## config.mk

```make
export PLATFORM = asap7
export DESIGN_NAME = grf_wb_sched
export DESIGN_NICKNAME = d
export VERILOG_FILES = /design/src/rtl/grf_wb_sched_pkg.sv /design/src/rtl/wb_buffer.sv /design/src/rtl/grf_wb_sched.sv
export SDC_FILE = /design/constraint.sdc
export NUM_CORES = 1
export LEC_CHECK = 0
export BUFFER_PORTS_ARGS = -buffer_cell BUFx2_ASAP7_75t_R
export CAP_MARGIN = 5
export CORE_MARGIN = 2.5
export CORE_UTILIZATION = 40
export CORNER = TC
export CTS_CLUSTER_DIAMETER = 10
export CTS_CLUSTER_SIZE = 25
export DETAILED_ROUTE_END_ITERATION = 8
export PLACE_DENSITY = 0.66
export SLEW_MARGIN = 20
export SYNTH_ARGS = -nofsm -noshare
export SYNTH_HDL_FRONTEND = slang
export SYNTH_SLANG_ARGS = --single-unit
```

## constraint.sdc

```tcl
# times in ps, capacitances in fF
create_clock -name Clk -period 398 [get_ports Clk]
set_clock_uncertainty 10 [all_clocks]
set_input_delay 19.9 -clock Clk [delete_from_list [all_inputs] [get_ports Clk]]
set_output_delay 19.9 -clock Clk [all_outputs]
set_load 1 [all_outputs]
```

## src/rtl/grf_wb_sched_pkg.sv

```systemverilog
// Shared types and constants for the GRF write-back scheduler.
// Holds the buffer FSM encoding, the default starvation limit and register-index sizing.
package grf_wb_sched_pkg;

  localparam int STARVE_MAX_DEFAULT = 3;
  localparam int REG_IDX_W          = 5;
  localparam int NUM_REGS           = 1 << REG_IDX_W;
  localparam int XLEN               = 32;

  typedef enum logic [1:0] {
    ST_IDLE  = 2'd0,
    ST_HELD  = 2'd1,
    ST_DRAIN = 2'd2
  } wb_state_e;

  function automatic logic [NUM_REGS-1:0] reg_onehot(input logic [REG_IDX_W-1:0] idx);
    reg_onehot      = '0;
    reg_onehot[idx] = 1'b1;
  endfunction

endpackage

```

## src/rtl/wb_buffer.sv

```systemverilog
// One-entry capture register for an MDU result waiting for the GRF write port.
// Capture has priority over clear; the data fields stay stale once the entry is drained.
module wb_buffer
  import grf_wb_sched_pkg::*;
(
  input  logic                 clk_i,
  input  logic                 rst_ni,
  input  logic                 capture_i,
  input  logic                 clear_i,
  input  logic [REG_IDX_W-1:0] wa_i,
  input  logic [XLEN-1:0]      wd_i,
  input  logic [XLEN-1:0]      pc_i,
  output logic                 full_o,
  output logic [REG_IDX_W-1:0] wa_o,
  output logic [XLEN-1:0]      wd_o,
  output logic [XLEN-1:0]      pc_o
);

  logic                 full_q;
  logic [REG_IDX_W-1:0] wa_q;
  logic [XLEN-1:0]      wd_q;
  logic [XLEN-1:0]      pc_q;

  // NOTE: state registers use non-blocking assignments so every flop samples pre-edge values.
  always_ff @(posedge clk_i or negedge rst_ni) begin
    if (!rst_ni) begin
      full_q <= 1'b0;
      wa_q   <= '0;
      wd_q   <= '0;
      pc_q   <= '0;
    end else if (capture_i) begin
      full_q <= 1'b1;
      wa_q   <= wa_i;
      wd_q   <= wd_i;
      pc_q   <= pc_i;
    end else if (clear_i) begin
      full_q <= 1'b0;
    end
  end

  assign full_o = full_q;
  assign wa_o   = wa_q;
  assign wd_o   = wd_q;
  assign pc_o   = pc_q;

endmodule

```

## src/rtl/grf_wb_sched.sv

```systemverilog
// Arbitrates the single GRF write port between the W stage and a buffered MDU result,
// and keeps the long-op pending scoreboard that drives the D-stage hazard stall.
module grf_wb_sched
  import grf_wb_sched_pkg::*;
#(
  parameter int STARVE_MAX = STARVE_MAX_DEFAULT
) (
  input  logic                 Clk,
  input  logic                 Reset_n,
  input  logic                 W_WE,
  input  logic [REG_IDX_W-1:0] W_WA,
  input  logic [XLEN-1:0]      W_WD,
  input  logic [XLEN-1:0]      W_PC,
  input  logic                 Md_Req,
  input  logic [REG_IDX_W-1:0] Md_WA,
  input  logic [XLEN-1:0]      Md_WD,
  input  logic [XLEN-1:0]      Md_PC,
  output logic                 Md_Ack,
  input  logic                 Issue_Valid,
  input  logic                 Issue_Long,
  input  logic [REG_IDX_W-1:0] Issue_A1,
  input  logic [REG_IDX_W-1:0] Issue_A2,
  input  logic [REG_IDX_W-1:0] Issue_WA,
  output logic                 Stall,
  output logic                 Hold_W,
  output logic                 Busy,
  output logic                 GRF_WE,
  output logic [REG_IDX_W-1:0] GRF_WA,
  output logic [XLEN-1:0]      GRF_WD,
  output logic [XLEN-1:0]      GRF_PC
);

  localparam int CNT_W = $clog2(STARVE_MAX + 1);

  wb_state_e            state_q, state_d;
  logic [CNT_W-1:0]     starve_q, starve_d;
  logic                 hold_w_q;
  logic                 busy_q, busy_d;
  logic [NUM_REGS-1:0]  pending_q, pending_d, pending_vis, drain_mask, set_mask;

  logic                 buf_full;
  logic [REG_IDX_W-1:0] buf_wa;
  logic [XLEN-1:0]      buf_wd, buf_pc;
  logic                 w_wins, drain, capture, discard, md_ack;
  logic                 stall_raw, accept_long;
  logic                 grf_we;
  logic [REG_IDX_W-1:0] grf_wa;
  logic [XLEN-1:0]      grf_wd, grf_pc;

  wb_buffer u_wb_buffer (
    .clk_i     (Clk),
    .rst_ni    (Reset_n),
    .capture_i (capture),
    .clear_i   (drain),
    .wa_i      (Md_WA),
    .wd_i      (Md_WD),
    .pc_i      (Md_PC),
    .full_o    (buf_full),
    .wa_o      (buf_wa),
    .wd_o      (buf_wd),
    .pc_o      (buf_pc)
  );

  assign w_wins = W_WE & (W_WA != '0);
  assign drain  = buf_full & ~w_wins;

  // NOTE: every variable written here gets a default first, so no path can infer a latch.
  always_comb begin
    state_d  = state_q;
    starve_d = starve_q;
    md_ack   = 1'b0;
    capture  = 1'b0;
    discard  = 1'b0;
    unique case (state_q)
      ST_IDLE: begin
        starve_d = '0;
        if (Md_Req) begin
          md_ack = 1'b1;
          if (Md_WA != '0) begin
            capture = 1'b1;
            state_d = ST_HELD;
          end else begin
            discard = 1'b1;
          end
        end
      end
      ST_HELD: begin
        if (drain) begin
          state_d  = ST_IDLE;
          starve_d = '0;
        end else begin
          starve_d = starve_q + 1'b1;
          if (starve_d == CNT_W'(STARVE_MAX)) state_d = ST_DRAIN;
        end
      end
      ST_DRAIN: begin
        if (drain) begin
          state_d  = ST_IDLE;
          starve_d = '0;
        end
      end
      default: state_d = ST_IDLE;
    endcase
  end

  always_comb begin
    grf_we = 1'b0;
    grf_wa = '0;
    grf_wd = '0;
    grf_pc = '0;
    if (w_wins) begin
      grf_we = 1'b1;
      grf_wa = W_WA;
      grf_wd = W_WD;
      grf_pc = W_PC;
    end else if (buf_full) begin
      grf_we = 1'b1;
      grf_wa = buf_wa;
      grf_wd = buf_wd;
      grf_pc = buf_pc;
    end
  end

  // A drain this cycle already lands in the GRF, so its pending bit no longer blocks readers.
  assign drain_mask  = drain ? reg_onehot(buf_wa) : '0;
  assign pending_vis = pending_q & ~drain_mask;
  assign stall_raw   = Issue_Valid & (pending_vis[Issue_A1] | pending_vis[Issue_A2] |
                                      pending_vis[Issue_WA] | (Issue_Long & busy_q));
  assign accept_long = Issue_Valid & Issue_Long & ~stall_raw;
  assign set_mask    = (accept_long && Issue_WA != '0) ? reg_onehot(Issue_WA) : '0;
  assign pending_d   = {pending_vis[NUM_REGS-1:1] | set_mask[NUM_REGS-1:1], 1'b0};

  always_comb begin
    busy_d = busy_q;
    if (accept_long)          busy_d = 1'b1;
    else if (drain | discard) busy_d = 1'b0;
  end

  always_ff @(posedge Clk or negedge Reset_n) begin
    if (!Reset_n) begin
      state_q   <= ST_IDLE;
      starve_q  <= '0;
      hold_w_q  <= 1'b0;
      busy_q    <= 1'b0;
      // NOTE: the scoreboard is reset; a stale pending bit would stall its register forever.
      pending_q <= '0;
    end else begin
      state_q   <= state_d;
      starve_q  <= starve_d;
      hold_w_q  <= (state_d == ST_DRAIN);
      busy_q    <= busy_d;
      pending_q <= pending_d;
    end
  end

  // Combinational outputs are forced quiet while reset is asserted, whatever the inputs do.
  assign Md_Ack = Reset_n & md_ack;
  assign Stall  = Reset_n & stall_raw;
  assign GRF_WE = Reset_n & grf_we;
  assign GRF_WA = Reset_n ? grf_wa : '0;
  assign GRF_WD = Reset_n ? grf_wd : '0;
  assign GRF_PC = Reset_n ? grf_pc : '0;
  assign Hold_W = hold_w_q;
  assign Busy   = busy_q;

endmodule

```

== Word-level counts from Yosys, hierarchy flattened ==
Index checks and enable logic that the tools add are counted.

* Mux-type cells: 44
* $add $sub $neg: 1
* Equal/unequal tests: 5
* $lt $le $gt $ge: 6
* Reduce and logical (&&, ||, !) cells: 11
* Bitwise logic cells: 18

{| class="wikitable"
|+ Operators by type and width
! cell !! number
|-
| $mux 32 || 8
|-
| $and 32x32->32 || 1
|-
| $not 32->32 || 1
|-
| $or 31x31->31 || 1
|-
| $lt 5x6->1 const B || 4
|-
| $mux 1 || 19
|-
| $bmux 1 s5 || 3
|-
| $mux 5 || 3
|-
| $reduce_bool 5->1 || 3
|-
| $mux 2 || 7
|-
| $pmux 2 s3 || 2
|-
| $demux 1 s5 || 2
|-
| $ge 5x1->1 const B || 2
|-
| $and 1x1->1 || 9
|-
| $eq 2x2->1 const B || 3
|-
| $or 1x1->1 || 4
|-
| $reduce_bool 2->1 || 2
|-
| $logic_and 1x1->1 || 3
|-
| $reduce_bool 3->1 || 1
|-
| $add 2x1->2 const B || 1
|-
| $eq 2x1->1 const B || 1
|-
| $logic_not 2->1 || 1
|-
| $ne 2x2->1 const B || 1
|-
| $not 1->1 || 2
|-
| $reduce_and 2->1 || 1
|}

* Register bits: 107
* Output and inout bits: 74
* Bits of input ports: 159

== Logic depth before layout (Yosys ltp) ==
Gate-level depths: netlist (run 1).

* Depth in word-level cells: 18
* Mapped depth: 12
* Mapped depth without buffers: 9

== Cells and area by module ==
A second synthesis (run 1) with hierarchy kept.

* Cell total of the unflattened synthesis: 987
* Area, all modules: 121.029 sq um

{| class="wikitable"
|+ Modules (own cells, without submodules)
! module !! instances !! cells each !! area an instance (sq um)
|-
| grf_wb_sched || 1 || 692 || 75.218
|-
| wb_buffer || 1 || 295 || 45.810
|}

== Worst setup path after synthesis (run 1) ==
Ideal clock, no wire load.

* Path kind: register to register
* Start point: register u_wb_buffer.wa_q[3], in the netlist u_wb_buffer.wa_o[3]
* End point: register pending_q[30]
* Cell stages (with the launch flop): 12
* Data arrival time: 395.8 ps
* Buffers on the path: 2
* Path slack: -28.7 ps
* Cell sequence: DFFASRHQNx1 -> BUFx2 -> OR2x2 -> AOI211x1 -> AO21x1 -> OR2x2 -> OA21x2 -> OA222x2 -> AO221x1 -> AND4x2 -> BUFx6f -> AO32x2

* Word-level cells in the longest chain between the ends: 18
* Elaborated cells on any way between the ends: 23
* Classes of those cells: 2 x order compare; 10 x mux; 9 x bitwise; 2 x reduce/logical

{| class="wikitable"
|+ Ends and longest elaborated chain
! element !! RTL line !! text
|-
| from (decl) || wb_buffer.sv:20 || <nowiki>logic [REG_IDX_W-1:0] wa_q;</nowiki>
|-
| from (signal assigned) || wb_buffer.sv:33 || <nowiki>wa_q <= wa_i;</nowiki>
|-
| $lt 5x6->1 (implied by the code) / $ge 5x1->1 (equally long branches) || grf_wb_sched_pkg.sv:18 || <nowiki>reg_onehot[idx] = 1'b1;</nowiki>
|-
| $logic_and 1x1->1 (implied by the code) || grf_wb_sched_pkg.sv:18 ||
|-
| $mux 1 (implied by the code) || grf_wb_sched_pkg.sv:18 ||
|-
| $demux 1 s5 (*) || grf_wb_sched_pkg.sv:18 ||
|-
| $mux 32 (*) || grf_wb_sched.sv:125 || <nowiki>assign drain_mask = drain ? reg_onehot(buf_wa) : '0;</nowiki>
|-
| $not 32->32 (*) || grf_wb_sched.sv:126 || <nowiki>assign pending_vis = pending_q & ~drain_mask;</nowiki>
|-
| $and 32x32->32 (*) || grf_wb_sched.sv:126 ||
|-
| $bmux 1 s5 || grf_wb_sched.sv:127 || <nowiki>assign stall_raw = Issue_Valid & (pending_vis[Issue_A1] | pending_vis[Issue_A2] |</nowiki>
|-
| [... 3 more ...] || n/a ||
|-
| $or 1x1->1 || grf_wb_sched.sv:128 || <nowiki>pending_vis[Issue_WA] | (Issue_Long & busy_q));</nowiki>
|-
| $and 1x1->1 || grf_wb_sched.sv:127 ||
|-
| $not 1->1 || grf_wb_sched.sv:129 || <nowiki>assign accept_long = Issue_Valid & Issue_Long & ~stall_raw;</nowiki>
|-
| $and 1x1->1 || grf_wb_sched.sv:129 ||
|-
| $logic_and 1x1->1 || grf_wb_sched.sv:130 || <nowiki>assign set_mask = (accept_long && Issue_WA != '0) ? reg_onehot(Issue_WA) : '0;</nowiki>
|-
| $mux 32 || grf_wb_sched.sv:130 ||
|-
| $or 31x31->31 (*) || grf_wb_sched.sv:131 || <nowiki>assign pending_d = {pending_vis[NUM_REGS-1:1] | set_mask[NUM_REGS-1:1], 1'b0};</nowiki>
|-
| named net pending_d[30] || grf_wb_sched.sv:39 || <nowiki>logic [NUM_REGS-1:0] pending_q, pending_d, pending_vis, drain_mask, set_mask;</nowiki>
|-
| to (signal assigned) || grf_wb_sched.sv:152 || <nowiki>pending_q <= pending_d;</nowiki>
|-
| to (decl) || grf_wb_sched.sv:39 ||
|}

Mark *: on every way through the listed nets, which the timed path passes. The rest lies on a longest branch. The select of a mux whose other input is x is not followed.
A chain may end at the register's enable or synchronous reset.

== Worst setup path in the final report (run 1) ==
* Start point: register u_wb_buffer.wa_q[3], in the netlist u_wb_buffer.wa_o[3]
* End point: output Stall

* Word-level cells in the longest chain between the ends: 14
* Elaborated cells on any way between the ends: 19
* Classes of those cells: 2 x order compare; 9 x mux; 7 x bitwise; 1 x reduce/logical

{| class="wikitable"
|+ Ends and longest elaborated chain
! element !! RTL line !! text
|-
| $lt 5x6->1 (implied by the code) / $ge 5x1->1 (equally long branches) || grf_wb_sched_pkg.sv:18 ||
|-
| $logic_and 1x1->1 (implied by the code) || grf_wb_sched_pkg.sv:18 ||
|-
| $mux 1 (implied by the code) || grf_wb_sched_pkg.sv:18 ||
|-
| $demux 1 s5 (*) || grf_wb_sched_pkg.sv:18 ||
|-
| $mux 32 (*) || grf_wb_sched.sv:125 ||
|-
| $not 32->32 (*) || grf_wb_sched.sv:126 ||
|-
| $and 32x32->32 (*) || grf_wb_sched.sv:126 ||
|-
| $bmux 1 s5 || grf_wb_sched.sv:127 ||
|-
| $mux 1 (implied by the code) || grf_wb_sched.sv:127 ||
|-
| $or 1x1->1 || grf_wb_sched.sv:127 ||
|-
| $or 1x1->1 (*) || grf_wb_sched.sv:127 ||
|-
| $or 1x1->1 (*) || grf_wb_sched.sv:128 ||
|-
| $and 1x1->1 (*) || grf_wb_sched.sv:127 ||
|-
| $and 1x1->1 (*) || grf_wb_sched.sv:158 || <nowiki>assign Stall = Reset_n & stall_raw;</nowiki>
|-
| to (decl) || grf_wb_sched.sv:24 || <nowiki>output logic Stall,</nowiki>
|}

Mark *: on every way between the ends. The rest lies on a longest branch, timed or not. The select of a mux whose other input is x is not followed.

==> results of run 1 <==
==> layer usage <==
layer | share of wire | GRT usage | vias to the layer above
M1 | - | - | 4577
M2 | 0.31 | 0.195 | 6262
M3 | 0.47 | 0.196 | 963
M4 | 0.16 | 0.0587 | 168
M5 | 0.052 | 0.0328 | 0
M6 | 0 | 0 | 0
M7 | 0 | 0 | -
==> layout by cell type, fill, tap and decap left out, drive strengths merged, types with 4 or more instances in the layout <==
master | Yosys | final
AND2 | 111 | 111
AND3 | 36 | 36
AND4 | 34 | 34
AND5 | 7 | 7
AO21 | 202 | 202
AO22 | 9 | 9
AO221 | 7 | 7
AO32 | 19 | 19
AOI21 | 15 | 15
AOI211 | 7 | 7
AOI22 | 4 | 4
BUF | 76 | 603
CKINVDC | 0 | 4
DFFASRHQN | 106 | 106
INV | 122 | 125
NAND2 | 31 | 31
NOR2 | 71 | 71
OA21 | 22 | 22
OA211 | 5 | 5
OR2 | 14 | 14
OR3 | 79 | 79
OR4 | 7 | 7
TIEHI | 1 | 106
==> worst max-delay path, cell delays in order (launching register included) <==
cell	delay, ps
DFFASRHQNx1	70
BUFx3	26
BUFx3	23
AND4x1	47
AND2x2	30
AO21x1	27
AO22x1	27
OA211x2	26
OR3x1	17
AND4x2	37
BUFx6f	20
AOI21x1	9
BUFx3	20
==> cell families (layout without fill, tap and decap cells) <==
kind of cell,after synthesis,count (layout)
AND/OR/NAND/NOR,394,394
buffers and inverters,198,732
XOR/XNOR,2,2
AO/OA/AOI/OAI,298,298
other,1,106
flip-flops,106,106
==> synthesized netlist by cell type <==
cell	number
AOI22x1	4
OA222x2	1
AO22x1	9
AOI21x1	15
TIEHIx1	1
AO32x1	8
NAND2x2	1
AOI221x1	1
AO31x2	2
AND5x1	7
BUFx6f	6
OR5x1	2
OA211x2	5
DFFASRHQNx1	106
AND4x2	1
OR4x1	7
BUFx2	65
BUFx5	1
OA21x2	22
INVx1	122
AOI211x1	7
XOR2x2	2
AO221x1	7
AND3x1	36
OR5x2	1
OAI21x1	2
NAND3x1	1
AND2x2	111
OR2x2	14
NOR2x1	71
OA22x2	1
NAND2x1	30
AO21x1	202
AO33x2	1
OR3x1	79
AND4x1	33
BUFx3	4
AO32x2	11
==> final cells by class <==
class,count,area [um2],share of cell area
clock buffer,9,0.919,0.00540
clock inverter,7,1.68,0.00986
inverter,122,5.38,0.0316
multi-input combinational,694,66.4,0.391
sequential,106,40.2,0.236
tap,124,3.62,0.0213
tie,106,4.64,0.0273
timing repair buffer,594,47.2,0.277
==> power by group through the flow <==
stage	clock, mW	combinational [mW]	sequential (mW)
after floorplan	0	0.684	0.585
after global placement	0	0.907	0.601
after detailed placement	0	0.911	0.602
after CTS	0.192	1.08	0.591
after global routing	0.202	1.16	0.600
final	0.190	1.12	0.592
==> stage by stage <==
stage               power, mW  instances
finish                   1.90       1762
global route             1.97       1762
CTS                      1.87       1737
detailed placement       1.51       1473
global placement         1.51       1473
floorplan                1.27       1104
==> how the worst min path moves through the flow <==
stage	start	end	slack [ps]	depth (start not counted)
after floorplan	Reset_n	Busy	-11	0
after global placement	Md_WD[5]	u_wb_buffer.wd_o[5]	34	2
after detailed placement	Md_WD[21]	u_wb_buffer.wd_o[21]	35	2
after CTS	Md_PC[24]	u_wb_buffer.pc_o[24]	0.02	5
after global routing	Md_PC[17]	u_wb_buffer.pc_o[17]	0.09	5
final	Md_PC[10]	u_wb_buffer.pc_o[10]	3	5
==> state kept, by name (all words and copies together), names as in the netlist <==
name	flops
Busy	1
Hold_W	1
pending_q	31
starve_q	2
state_q	1
u_wb_buffer.full_o	1
u_wb_buffer.pc_o	32
u_wb_buffer.wa_o	5
u_wb_buffer.wd_o	32
==> timing repair <==
item                                   in CTS  in global routing
hold buffers                              236                 18
setup endpoints to repair                  33                 87
pin swaps                                  16                  7
gates cloned                                4                  1
endpoints found under the hold margin      97                 18
gates resized for setup                    26                 18
setup buffers                               8                  6
==> metrics.md, run 1 <==
| Metric | Value |
|---|---|
| Final period demand of the worst path | around 490 ps |
| Final Setup Violations | 66 |
| Drt pass-1 iters | 4 |
| CORE AREA | roughly 290 um2 |
| Starting Density | 0.411 |
| GRT overflow | 0 |
| Nets | approximately 1800 |
| Share of power burned in registers | 0.311 |
| Final Slew Violations | 0 |
| Routed wl M3 | roughly 1.9 mm |
| Transition time of the tightest slew-check pin | between 200 and 250 ps |
| Port Buffers | approximately 230 |
| Reg2reg end | pending_q[23] |
| Post-DP Area | ~150 um2 |
| ANT nets after route | 0 |
| Sw Share | 0.391 |
| # IOs | between 200 and 250 |
| First-pass GRT wire length | 6.06 mm |
| VDD IR max | approximately 3.7 mV |
| Crit Path Class | flip-flop to primary output |
| Synth Instances | around 1000 |
| Fraction of layout cells with a size suffix above 1 | 0.485 |
| XOR/XNOR Fraction of Synth Area | 0.00273 |
| Reg2reg setup slack | -54 ps |
| PwrDens | 11200 nW/um2 |
| R2R cell count | 13 |
| M4 routed WL | about 670 um |
| Die H | between 20 and 25 um |
| Die X-Extent | approximately 22 um |
| Clock root cell | BUFx4 |
| CTS tree | done |
| Post-route cell area | approximately 170 um2 |
| Pint | 1.16 mW |
| CTS clock-pin slew for the worst setup and hold paths | roughly 38 ps |
| Simple logic cell fraction of the synthesized area | 0.302 |
| N_diodes | 0 |
| Final core utilization | 0.595 |
| M2 Wirelength | 1.29 mm |
| Worst hold slack | about 2.6 ps |
| Worst r2r src | u_wb_buffer.wa_o[3] |
| Final hold vios | 0 |
| Syn Area/Cell | between 0.1 and 0.15 um2 |
| Combinational power share | 0.588 |
| Largest family of logic cells by synthesized area | simple AND/OR/NAND/NOR gates |
| Synth Register Bits | 106 |
| Gpl congestion | around 0.63 |
| Min setup slack post-route | -87.0 ps |
| Maximum level of the CTS H-tree | 3 |
| Synth area leaders | DFFASRHQNx1 34%, AO21x1 15%, AND2x2 8.3%, OR3x1 5.9%, NOR2x1 5.3% |
| Slew margin rel. | 0.230 |
| Leakage | roughly 140 nW |
| Clk pwr share | 0.100 |
| Clock Latency Late Sink | 73 ps |
| Fmax | between 2000 and 2500 MHz |
| Vias in the first global route | about 11000 |
| Distinct cell type count after synthesis | 38 |
| Worst Setup End Kind | primary output |
| Critical Path Start | u_wb_buffer.wa_o[3] |
| Syn Std Cell Area | between 100 and 150 um2 |
| Vias | between 10000 and 15000 |
| Crit Path Max Fanout | 7 |
| Failing checks | negative setup slack |
| Crit path capture | Stall |
| Max-cap viol count | 0 |
| Place WS | -28.8 ps |
| Unrepaired setup endpoints after global routing | yes |
| Crit start category | flip-flop |
| Deepest clock path buffer count | 2 |
| Row Count | 62 |
| Area growth, synth to finish | 44.7% |
| Initial DRC count | approximately 300 |
| Pin count of the biggest net entering global routing | around 130 |
| TNS Setup | -1965 ps |
| Psw | 0.742 mW |
| WL/cell | approximately 2.3 um |
| Synth area leader | DFFASRHQNx1 |
| Post-synthesis adder-cell area fraction | 0 |
| Final period utilization | 1.22 |
| DRC Markers | 0 |
| Total clock sinks | ~110 |
| Drt total wl | roughly 4.1 mm |
| Dpl hpwl | between 2 and 3 mm |
| Post-synthesis sequential area ratio | 0.342 |
| Share of the synthesized area in the top cell type | 0.342 |
| Status | finished, violations left |
| Arrival @ worst endpoint | 455 ps |
| Hold WC Path Type | primary input to flip-flop |
| Complex-gate fraction of the synthesized area | 0.255 |
| Die area | 490 um2 |
| Routed vias/inst | roughly 6.8 |
| Worst Path Required | 368 ps |
| YS warnings | 1 |
| CTS buffer count | 9 |
| Gr usage total | 0.0984 |
| Fillers | between 1500 and 2000 |
(Power assumes the default switching activity.)
==> run 2, diff against run 1 <==
Settings changed: CORE_UTILIZATION 40 to 35, PLACE_DENSITY 0.66 to not set, SKIP_CTS_REPAIR_TIMING set to 1.
==> run 2 against run 1 <==
  * Register-to-register slack better by 7 ps
  * First-iteration DRC count down 2.0%
  * Wire length up 1.1%
  * Critical path type unchanged
  * Clock power down 5%
  * Worst hold slack better by 0.55 ps
  * The run still ends with negative setup slack unresolved
  * Sequential cell count unchanged
  * Critical path depth unchanged
  * Global-route usage down 1.4 points
  * Highest routed layer unchanged
  * Count of clock-buffer cells in the layout up 2
==> metrics.md, run 2 (same netlist as run 1, synthesis figures left out) <==
| Metric | Value |
|---|---|
| M4 routed WL | 601 um (-10%) |
| Port Buffers | 232 (unchanged) |
| DRC Markers | 0 (unchanged) |
| Footprint of the multi-input gates | 66.2 um2 (-0.35%) |
| Status | finished, violations left |
| Final Setup Violations | 33 (-50%) |
| Leakage | 133 nW (-3.3%) |
| GRT overflow | 0 (unchanged) |
| Fmax | 1990 MHz (-3.5%) |
| TNS Setup | -1309 ps (+656 ps) |
| Dpl hpwl | 3.09 mm (+4.8%) |
| Vias | 11700 (-2.2%) |
| Row Count | 67 (+8.1%) |
| Die X-Extent | 23.3 um (+5.3%) |
| Clock root cell | BUFx4 |
| HP Start | Issue_WA[1] |
| Final Slew Violations | 0 (unchanged) |
| Psw | 0.720 mW (-3.0%) |
| Deepest clock path buffer count | 2 (unchanged) |
| ANT nets after route | 0 (unchanged) |
| N_diodes | 0 (unchanged) |
| Crit Path Class | flip-flop to primary output |
| WL/cell | 2.40 um (+2.9%) |
| # placed instances | 1480 (+0.48%) |
| Fillers | 1785 (+15%) |
| Max-cap viol count | 0 (unchanged) |
| Worst Path Required | 368 ps (about the same) |
| Nets | 1751 (-2.3%) |
| Arrival @ worst endpoint | 473 ps (+18 ps) |
| M2 Wirelength | 1.37 mm (+6.2%) |
| Crit-path max cell delay | 73 ps (+4 ps) |
| Clk pwr share | 0.098 (-0.002) |
| Crit-path cells | BUFx3 -> OR2x2 -> AOI211x1 -> AO21x1 -> OR2x2 -> OA21x2 -> OA222x2 -> AO221x1 -> AND4x2 -> BUFx6f -> AOI21x1 -> BUFx3 |
| Die area | 544 um2 (+11%) |
| Crit Path Max Fanout | 5 (-2) |
| CP max stage cell | DFFASRHQNx1 |
| Hold WC Path Type | primary input to flip-flop |
| Sw Share | 0.388 (-0.00243) |
| Final period utilization | 1.26 (+0.0447) |
| Slew margin rel. | 0.465 (+0.235) |
| Die H | 23.3 um (+5.3%) |
| Final Non-Filler Cells | 1731 (-1.8%) |
| # IOs | 233 (unchanged) |
| Transition time of the tightest slew-check pin | 171 ps (-75.1 ps) |
| Area growth, synth to finish | 41.4% |
| Worst r2r src | u_wb_buffer.wa_o[3] |
| Gpl congestion | 0.660 (+5.5%) |
| Starting Density | 0.356 (-0.0555) |
| Pin count of the biggest net entering global routing | 131 (unchanged) |
| Post-DP Area | 145 um2 (-0.30%) |
| Reg2reg setup slack | -47 ps (+7 ps) |
| Clock Latency Late Sink | 71 ps (-2 ps) |
| R2R cell count | 12 (-1) |
| CTS tree | done |
| Commonest cells after routing, fill and taps aside | 453 x BUFx2, 200 x AO21x1, 120 x INVx1, 109 x AND2x2 |
| CTS buffer count | 9 (unchanged) |
| Reg2reg end | pending_q[29] |
| Register Area | 40.2 um2 (unchanged) |
| Gr usage total | 0.0847 (-0.0137) |
| Worst Setup End Kind | primary output |
| CTS clock-pin slew for the worst setup and hold paths | 32 ps (-5 ps) |
| Final period demand of the worst path | 503 ps (+17.8 ps) |
| Vias in the first global route | 9577 (-13%) |
| Unrepaired setup endpoints after global routing | yes |
| Routed vias/inst | 6.77 (-0.41%) |
| Share of power burned in registers | 0.322 (+0.011) |
| Routed wl M3 | 1.96 mm (+0.72%) |
| Crit start category | flip-flop |
| Maximum level of the CTS H-tree | 3 (unchanged) |
| Drt total wl | 4.16 mm (+1.1%) |
| Min setup slack post-route | -105 ps (-17.8 ps) |
| Critical Path Start | u_wb_buffer.wa_o[3] |
| Initial DRC count | 295 (-2.0%) |
| First-pass GRT wire length | 5.68 mm (-6.2%) |
| CORE AREA | 330 um2 (+16%) |
| Final core utilization | 0.503 (-0.0922) |
| Drt pass-1 iters | 4 (unchanged) |
| Fraction of layout cells with a size suffix above 1 | 0.470 (-0.0157) |
| Post-route cell area | 166 um2 (-2.3%) |
| Final hold vios | 0 (unchanged) |
| PwrDens | 11200 nW/um2 (about the same) |
| Failing checks | negative setup slack |
| VDD IR max | 3.03 mV (-19%) |
| Total clock sinks | 106 (unchanged) |
| Worst hold slack | 3.14 ps (+0.547 ps) |
| Most common cell after layout, fill and taps aside | BUFx2 |
| Pint | 1.14 mW (-2.0%) |
| Crit path capture | Stall |
| Combinational power share | 0.581 (-0.007) |
run 2: power by group through the flow:
stage	registers, mW	clock network, mW	logic, mW
global placement	0.604	0	0.901
floorplan	0.585	0	0.684
global route	0.606	0.193	1.12
finish	0.597	0.181	1.08
CTS	0.596	0.184	0.907
detailed placement	0.605	0	0.905
run 2: how the worst min path moves through the flow:
| stage | end | cells after the start |
|---|---|---|
| 5_1_grt | u_wb_buffer.pc_o[28] | 5 |
| 2_1_floorplan | Busy | 0 |
| 4_1_cts | pending_q[11] | 1 |
| 3_5_place_dp | pending_q[11] | 1 |
| 3_3_place_gp | pending_q[11] | 1 |
| 6_report | pending_q[28] | 4 |
run 2: final cells by class:
cell class / instances / area share
Timing Repair Buffer: 553 / 0.264
Sequential cell: 106 / 0.242
Multi-Input combinational cell: 694 / 0.399
Tie cell: 106 / 0.0279
Tap cell: 134 / 0.0235
Clock inverter: 5 / 0.00448
Inverter: 122 / 0.0323
Clock buffer: 11 / 0.00720
run 2: worst max-delay path, delay by kind of cell (launching register included):
family	cells	cell delay (ps)
AOI/OAI and AO/OA	6	163
buffers and inverters	3	70
and+or+nand+nor	3	94
DFF	1	73
run 2: metrics by stage:
step | worst slack [ps] | power [mW]
CTS | -110 | 1.69
floorplan | -22.2 | 1.27
finish | -105 | 1.86
global route | -118 | 1.92
global placement | -28.0 | 1.50
detailed placement | -30.7 | 1.51
run 2: layer usage:
layer	vias up	GRT usage	share of wire
M1	4495	-	-
M2	6184	0.170	0.33
M3	861	0.157	0.47
M4	171	0.0516	0.14
M5	0	0.0399	0.056
M6	0	0	0
M7	-	0	0
